--- src/rtl/process_scheduler.sv ---
// Round-robin process scheduler: picks the next ready PID after a preempt, yield or exit,
// issues a context-switch request and commits running_pid once the switch is acknowledged.
module process_scheduler #(
    parameter int NPROC       = 16,
    parameter int ACK_TIMEOUT = 32,
    localparam int PW         = $clog2(NPROC),
    localparam int TW         = $clog2(ACK_TIMEOUT + 1)
) (
    input  logic             clk,
    input  logic             rst_n,
    input  logic             preempt_request,
    input  logic             yield_req,
    input  logic             exit_req,
    input  logic             create_valid,
    input  logic [PW-1:0]    create_idx,
    output logic             context_switch_request,
    output logic [7:0]       new_pid,
    input  logic             context_switch_complete,
    output logic [7:0]       running_pid,
    output logic [NPROC-1:0] ready_mask,
    output logic             sched_busy,
    output logic [15:0]      switch_count,
    output logic             ack_timeout_err,
    output logic [1:0]       dbg_state
);

    typedef enum logic [1:0] {
        ST_IDLE     = 2'd0,
        ST_SELECT   = 2'd1,
        ST_REQUEST  = 2'd2,
        ST_WAIT_ACK = 2'd3
    } state_e;

    state_e           state_q;
    logic [PW-1:0]    run_q;
    logic [PW-1:0]    new_q;
    logic [NPROC-1:0] ready_q;
    logic [NPROC-1:0] ready_d;
    logic             pending_q;
    logic             csr_q;
    logic             err_q;
    logic [15:0]      count_q;
    logic [TW-1:0]    timer_q;
    logic [PW-1:0]    cand;
    logic [PW-1:0]    scan_idx;
    logic             cand_found;
    logic             trigger;

    assign trigger = preempt_request | yield_req | exit_req | pending_q;

    // Exit only retires the running slot while idle; a same-cycle create wins; slot 0 never retires.
    always_comb begin
        ready_d = ready_q;
        if (state_q == ST_IDLE && exit_req && run_q != '0) begin
            ready_d[run_q] = 1'b0;
        end
        if (create_valid) begin
            ready_d[create_idx] = 1'b1;
        end
        ready_d[0] = 1'b1;
    end

    // Scan run+1 .. run+NPROC (mod NPROC); slot 0 is only chosen when nothing else is ready.
    always_comb begin
        cand       = '0;
        cand_found = 1'b0;
        scan_idx   = '0;
        for (int i = 1; i <= NPROC; i++) begin
            scan_idx = run_q + PW'(i);
            if (!cand_found && scan_idx != '0 && ready_q[scan_idx]) begin
                cand       = scan_idx;
                cand_found = 1'b1;
            end
        end
    end

    // Handshake: context_switch_request pulses for one cycle with new_pid stable; the switch
    // commits on the first cycle context_switch_complete is high while in WAIT_ACK, and is
    // abandoned (sticky error) if no complete arrives within ACK_TIMEOUT cycles.
    always_ff @(posedge clk or negedge rst_n) begin
        if (!rst_n) begin
            state_q   <= ST_IDLE;
            run_q     <= '0;
            new_q     <= '0;
            ready_q   <= NPROC'(1);
            pending_q <= 1'b0;
            csr_q     <= 1'b0;
            err_q     <= 1'b0;
            count_q   <= '0;
            timer_q   <= '0;
        end else begin
            ready_q <= ready_d;
            case (state_q)
                ST_IDLE: begin
                    csr_q <= 1'b0;
                    if (trigger) begin
                        pending_q <= 1'b0;
                        state_q   <= ST_SELECT;
                    end
                end
                ST_SELECT: begin
                    if (preempt_request) pending_q <= 1'b1;
                    if (cand == run_q) begin
                        state_q <= ST_IDLE;
                    end else begin
                        new_q   <= cand;
                        csr_q   <= 1'b1;
                        state_q <= ST_REQUEST;
                    end
                end
                ST_REQUEST: begin
                    if (preempt_request) pending_q <= 1'b1;
                    csr_q   <= 1'b0;
                    timer_q <= '0;
                    state_q <= ST_WAIT_ACK;
                end
                ST_WAIT_ACK: begin
                    if (preempt_request) pending_q <= 1'b1;
                    if (context_switch_complete) begin
                        run_q   <= new_q;
                        count_q <= count_q + 16'd1;
                        state_q <= ST_IDLE;
                    end else if (timer_q == TW'(ACK_TIMEOUT - 1)) begin
                        err_q   <= 1'b1;
                        state_q <= ST_IDLE;
                    end else begin
                        timer_q <= timer_q + TW'(1);
                    end
                end
                default: state_q <= ST_IDLE;
            endcase
        end
    end

    assign context_switch_request = csr_q;
    assign new_pid                = 8'(new_q);
    assign running_pid            = 8'(run_q);
    assign ready_mask             = ready_q;
    assign sched_busy             = (state_q != ST_IDLE);
    assign switch_count           = count_q;
    assign ack_timeout_err        = err_q;
    assign dbg_state              = state_q;

endmodule

--- config.mk ---
export PLATFORM = ihp-sg13g2
export DESIGN_NAME = process_scheduler
export DESIGN_NICKNAME = d
export VERILOG_FILES = /design/src/rtl/process_scheduler.sv
export SDC_FILE = /design/constraint.sdc
export NUM_CORES = 1
export LEC_CHECK = 0
export BUFFER_PORTS_ARGS = -buffer_cell sg13g2_buf_2
export CORE_UTILIZATION = 50
export DETAILED_ROUTE_END_ITERATION = 10
export PLACE_DENSITY = 0.69
export SETUP_SLACK_MARGIN = 0.1
export SLEW_MARGIN = 20
export SYNTH_ARGS = -nofsm -noshare
export SYNTH_HDL_FRONTEND = slang
export SYNTH_SLANG_ARGS = --single-unit
--- constraint.sdc ---
create_clock -name clk -period 3.3 [get_ports clk]
set_input_delay 0.66 -clock clk [delete_from_list [all_inputs] [get_ports clk]]
set_output_delay 0.66 -clock clk [all_outputs]
set_load 0.03 [all_outputs]
==> metrics.cfg, run 1 <==
[logic_synthesis]
ys_ff_latch=50
synth_cell_types=38
synth_area_um2=9720
ys_seq_area_frac=0.252
syn_area_per_cell_um2=13.5
ys_warn_count=1
synthFlopType=dfrbpq_1
synthCells=718

[worst_setup_path]
path_class=flip-flop to flip-flop
regToRegSetupSlack_ps=250
start_kind=flip-flop
end_kind=flip-flop
arrival_ps=3100
reg2reg_depth=14
critPathLaunch=run_q[1]
reg2reg_to=new_q[0]
r2r_start=run_q[1]
required_ps=3350
worstPathMaxFanout=8

[drt]
drcViolationCount=0
wl_metal3_um=11300
dr.first_iter.drc_count=536
vias_per_cell=7.43
dr_wl_metal4_um=2360
ant_nets=0
routed_wl_um=25500
drt-metal2-wl_um=11800
dr.pass1.iters=5
vias=5971
wl_per_cell_um=31.8

[sta]
layout_min_cycle_time_ps=3050
hold_viol_final=0
rsz0062_at_grt=false
fmax_ghz=0.328
tns_ps=0
slew_viol_final=0
skew_ps=2.69
fanout_violations=0
slew-limit-headroom=0.803
setup_viol=0
period_share=0.923
tightest_slew_ps=494

[global_routing]
grt_usage=0.110
first_global_vias=5660
grt_max_degree=9
grt_overflow=0
grt_pass1_wl_um=39200
antenna_found_initial=0

[finish]
final_nets=811
nFillCells=1096
drive_gt1_frac=0.108
fin_cells=804
num_antenna_cells=0
syn_to_final_growth_pct=6.46

[clocking]
cts.clk_slew.worst_paths_ps=30
cts.sinks=50
numCtsBuffers=9
root_buffer=buf_8
cts_tree=done
htreeDepth=3
clkLatencyLatePin_ps=170
clk_path_buf_depth=2
hold_buffers=0

[run_status]
status=finished clean

[die]
rows=36
ios=64
die_w_um=174
taps=0
dieArea_um2=30400
start_util=0.515
core_um2=18900
die_h_um=174

[placed_design]
dp_cells=780
port_buffers=54
routabilityCongestion=0.566
dpl.hpwl_um=20900

[run]
drv_cap=0

[hold_path]
whs_path_depth=1
hold_path_class=flip-flop to flip-flop
hold_path_end=switch_count[15]
hold_start=switch_count[15]

[power]
peakVddDrop_v=0.00697
power_uw=5460
clockPowerShare=0.066
p_leak_uw=0.578
internal-power_uw=2800
combPwrFrac=0.697
p_per_area_nw_per_um2=528
sw_frac_of_total=0.487
p_seq_frac=0.237
switching_power_uw=2660

[Yosys cell counts, types with 15 or more instances]
master,count,area share
xnor2_1,16,0.024
inv_1,28,0.016
a221oi_1,24,0.036
buf_2,15,0.014
nor2b_1,23,0.021
buf_1,42,0.031
nand3_1,30,0.028
mux2_1,36,0.067
nor3_1,15,0.014
and2_1,26,0.024
nor2_1,66,0.049
a21oi_1,28,0.026
o21ai_1,67,0.063
nand2_1,55,0.041
a22oi_1,29,0.032
dfrbpq_1,50,0.25
nand2b_1,26,0.024
[metal layers]
layer | up-vias | global-route usage | part of all wire
Metal1 | 2767 | - | -
Metal2 | 2762 | 0.278 | 0.46
Metal3 | 428 | 0.170 | 0.44
Metal4 | 14 | 0.00550 | 0.092
Metal5 | - | 0 | 0.0045
[critical path, cell delays in order, from the launching register on]
cell	delay (ps)
dfrbpq_1	270
buf_1	220
mux2_1	250
mux2_1	140
a221oi_1	190
o21ai_1	250
or4_1	370
nor4_2	270
a22oi_1	180
nand4_1	110
and3_1	130
nand3b_1	140
buf_1	150
or4_1	210
nand3_1	50
[flip-flops by register name, indices dropped and copies added (netlist names)]
signal and cells:
pending_q 1, ack_timeout_err 1, dbg_state 2, switch_count 16, context_switch_request 1, timer_q 6, new_q 4, ready_mask 15
run_q 4
[how the worst max path moves through the flow]
stage                           to  slack (ps)  cells after the start
after global placement    new_q[0]         310                     14
after detailed placement  new_q[0]         270                     14
final                     new_q[0]         250                     14
after floorplan           new_q[2]         730                     16
after CTS                 new_q[0]         260                     14
after global routing      new_q[3]          70                     15
[power by group through the flow]
stage | Combinational [µW] | Sequential (µW) | Clock, µW
3_3_place_gp | 3580 | 1290 | 0
3_5_place_dp | 3620 | 1300 | 0
2_1_floorplan | 2710 | 1350 | 0
5_1_grt | 4070 | 1320 | 389
6_report | 3810 | 1300 | 360
4_1_cts | 3630 | 1290 | 367
[repair_timing]
item,CTS,global route
resized for setup,0,2
endpoints found under the hold margin,0,0
setup buffers,0,9
setup endpoints to repair,0,6
[cell families (layout without fill, tap and decap cells)]
kind of cell / after synthesis / in the layout / share of synthesized area
XOR/XNOR: 22 / 22 / 0.0329
AO/OA/AOI/OAI: 160 / 160 / 0.173
buffers and inverters: 105 / 184 / 0.101
multiplexers: 55 / 55 / 0.132
flip-flops: 50 / 50 / 0.252
AND/OR/NAND/NOR: 324 / 324 / 0.308
other: 2 / 9 / 0.00149
[cell type report]
cell class / instances / area (µm²) / area share
tie cells: 9 / 65.3 / 0.00631
repair buffers: 141 / 1150 / 0.112
flip-flops and latches: 50 / 2450 / 0.237
multi-input cells: 561 / 6280 / 0.607
clock inverters: 6 / 32.7 / 0.00316
clock buffers: 9 / 212 / 0.0205
inverters: 28 / 152 / 0.0147
[per-stage QoR]
stage / hold WS [ps] / cell area, µm² / worst slack [ps] / util
3_3_place_gp: 266 / 10000 / 306 / 0.531
2_1_floorplan: 257 / 9770 / 725 / -
6_report: 287 / 10300 / 253 / 0.548
5_1_grt: 304 / 10300 / 67.1 / 0.548
4_1_cts: 289 / 10300 / 256 / 0.544
3_5_place_dp: 280 / 10000 / 267 / 0.531
[cells in the final DEF, fill, tap and decap left out, types with 3 or more instances in the layout]
cell / Yosys / layout
and4_1: 6 / 6
mux2_2: 5 / 5
nor4_2: 4 / 4
xnor2_1: 16 / 16
or2_1: 13 / 13
o21ai_1: 67 / 67
and3_1: 8 / 8
nor2b_1: 23 / 23
tielo: 1 / 8
xor2_1: 6 / 6
dfrbpq_1: 50 / 50
mux4_1: 14 / 14
a21oi_1: 28 / 28
buf_4: 12 / 3
nor3_1: 15 / 15
a221oi_1: 24 / 24
buf_2: 15 / 60
buf_8: 7 / 9
inv_1: 28 / 34
nand4_1: 14 / 14
or4_1: 7 / 7
nand3b_1: 7 / 7
or3_1: 8 / 8
mux2_1: 36 / 36
nand2_1: 55 / 54
nor2_1: 66 / 66
and2_1: 26 / 26
a21o_1: 11 / 11
a22oi_1: 29 / 29
nand2b_1: 26 / 26
nor4_1: 12 / 12
buf_1: 42 / 78
nand3_1: 30 / 30
Power figures use the tool's default switching activity.
==> run 2: changes to the inputs <==
clock period = 3 ns   (was 3.3 ns; I/O delays follow)
==> run 2 against run 1 <==
Effect of this change: first-iteration DRC count rose by 2.4%; cell count is 4.5% higher; clock power increased by 12%; largest cell class unchanged; utilization is 2.0 points higher; largest power group unchanged.
==> metrics.cfg, run 2 (synthesized netlist as in run 1, its figures left out) <==
[sta]
layout_min_cycle_time_ps=2790  ; -258 ps
timing.hold.ws_ps=283  ; -3.73 ps
slew_viol_final=0  ; unchanged
skew_ps=4.92  ; +2.23 ps
fmax_ghz=0.359  ; +9.3%
period_share=0.930  ; +0.00628
rsz0062_at_grt=true
slew-limit-headroom=0.838  ; +0.0348
setup_viol=0  ; unchanged
hold_viol_final=0  ; unchanged
fanout_violations=0  ; unchanged
tightest_slew_ps=407  ; -87.2 ps
tns_ps=0  ; unchanged

[global_routing]
first_global_vias=5880  ; +3.9%
grt_overflow=0  ; unchanged
grtUsagemetal3=0.173  ; +0.00351
grt_pass1_wl_um=40500  ; +3.3%
grt_max_degree=9  ; unchanged
grt-busiest-layer=Metal2
use_metal2=0.283  ; +0.00461
use_metal4=0.0115  ; +0.00595
grt_usage=0.114  ; +0.00394
antenna_found_initial=0  ; unchanged

[finish]
layout_common_cells=99 x buf_1, 73 x buf_2, 67 x o21ai_1
final_nets=847  ; +4.4%
num_antenna_cells=0  ; unchanged
largest_register_ff_count=16  ; unchanged
drive_gt1_frac=0.138  ; +0.0299
fin_cells=840  ; +4.5%
syn_to_final_growth_pct=10.4
mostFrequentLayoutCell=buf_1

[clocking]
clkLatencyLatePin_ps=170  ; about the same
htreeDepth=3  ; unchanged
cts.sinks=50  ; unchanged
clk_path_buf_depth=2  ; unchanged
numCtsBuffers=9  ; unchanged
hold_buffers=0  ; unchanged
cts_tree=done
cts.clk_slew.worst_paths_ps=30  ; about the same
root_buffer=buf_8

[drt]
vias=6253  ; +4.7%
drcViolationCount=0  ; unchanged
wl_per_cell_um=31.7  ; -0.31%
routed_wl_um=26600  ; +4.2%
vias_per_cell=7.44  ; +0.23%
dr.first_iter.drc_count=549  ; +2.4%
dr.pass1.iters=5  ; unchanged
ant_nets=0  ; unchanged

[power]
peakVddDrop_v=0.0180  ; +160%
p_leak_uw=0.560  ; -3.2%
p_per_area_nw_per_um2=584  ; +11%

[worst_setup_path]
start_kind=flip-flop
end_kind=flip-flop
worstPathMaxFanout=8  ; unchanged
arrival_ps=2840  ; -260 ps
path_class=flip-flop to flip-flop
required_ps=3050  ; -300 ps
crit_top_cell=buf_2
crit_chain=buf_2 > buf_2 > nor2b_1 > a22oi_1 > nand3_1 > a221oi_1 > nand4_1 > buf_2 > nor3_2 > o21ai_1 > a221oi_1 > mux2_1 > nand3b_1 > buf_2 > or4_1 > nand3_1
slowest_delay_ps=250  ; -120 ps
cp_slowest_cell=dfrbpq_2

[run_status]
status=finished clean

[placed_design]
dpl.hpwl_um=21300  ; +1.9%
dp_cells=805  ; +3.2%
routabilityCongestion=0.552  ; -2.5%
port_buffers=54  ; unchanged

[die]
core_um2=18900  ; unchanged
dieArea_um2=30400  ; unchanged
ios=64  ; unchanged
die_w_um=174  ; unchanged
die_h_um=174  ; unchanged
start_util=0.515  ; unchanged
taps=0  ; unchanged
rows=36  ; unchanged

[run]
drv_cap=0  ; unchanged

[hold_path]
hold_path_class=flip-flop to flip-flop

-- run 2: changes by cell type in the layout (fill, tap and decap cells not counted), moves of 2 or more --
cell | previous run | this run
buf_8 | 9 | 12
nor4_1 | 12 | 9
buf_2 | 60 | 73
dfrbpq_2 | 0 | 4
dfrbpq_1 | 50 | 46
nor4_2 | 4 | 7
mux2_2 | 5 | 8
buf_1 | 78 | 99
nor2b_2 | 0 | 2
mux2_1 | 36 | 33
nor2b_1 | 23 | 21
-- run 2: worst paths after layout --
kind	start	endpoint	slack, ps	depth (start not counted)
min reg2reg	switch_count[15]	switch_count[15]	280	1
max reg2reg	run_q[0]	new_q[3]	210	16
min	switch_count[15]	switch_count[15]	280	1
min in group asynchronous	rst_n	timer_q[2]	670	1
max in group asynchronous	rst_n	switch_count[4]	1860	3
max	run_q[0]	new_q[3]	210	16
-- run 2: power by group --
group / switching [µW] / total, µW / internal (µW)
Combinational: 2630 / 4420 / 1790
Clock: 176 / 403 / 227
Sequential: 226 / 1450 / 1220
-- run 2: area by class of cell --
cell class | count | area, µm²
timing repair buffer | 177 | 1480
sequential | 50 | 2460
fill | 1087 | 8140
tie | 9 | 65.3
clock buffer | 9 | 212
inverter | 28 | 154
clock inverter | 6 | 32.7
multi-input combinational | 561 | 6330
-- run 2: worst max-delay path: cells and delay by family, from the launching register on --
family	cells	cell delay, ps
and+or+nand+nor	7	970
AOI/OAI and AO/OA	4	690
buffers and inverters	4	590
DFF	1	250
muxes	1	160
-- run 2: metal layers --
metal / routed length, µm / up-vias
Metal5: 235 / -
Metal2: 12200 / 2897
Metal4: 2860 / 27
Metal1: - / 2838
Metal3: 11300 / 491
-- run 2: what timing repair did --
item	CTS	global route
pin swaps	2	19
cloned	0	0
setup endpoints to repair	3	6
setup buffers	1	19
resized for setup	0	20
-- run 2: metrics by stage --
step | setup WS (ps) | util | area [µm²] | power [µW]
after global placement | 137 | 0.544 | 10300 | 5510
after CTS | 103 | 0.557 | 10500 | 5980
after detailed placement | 92.7 | 0.544 | 10300 | 5560
after floorplan | 425 | - | 9770 | 4460
final | 211 | 0.569 | 10700 | 6270
after global routing | 62.4 | 0.569 | 10700 | 6650
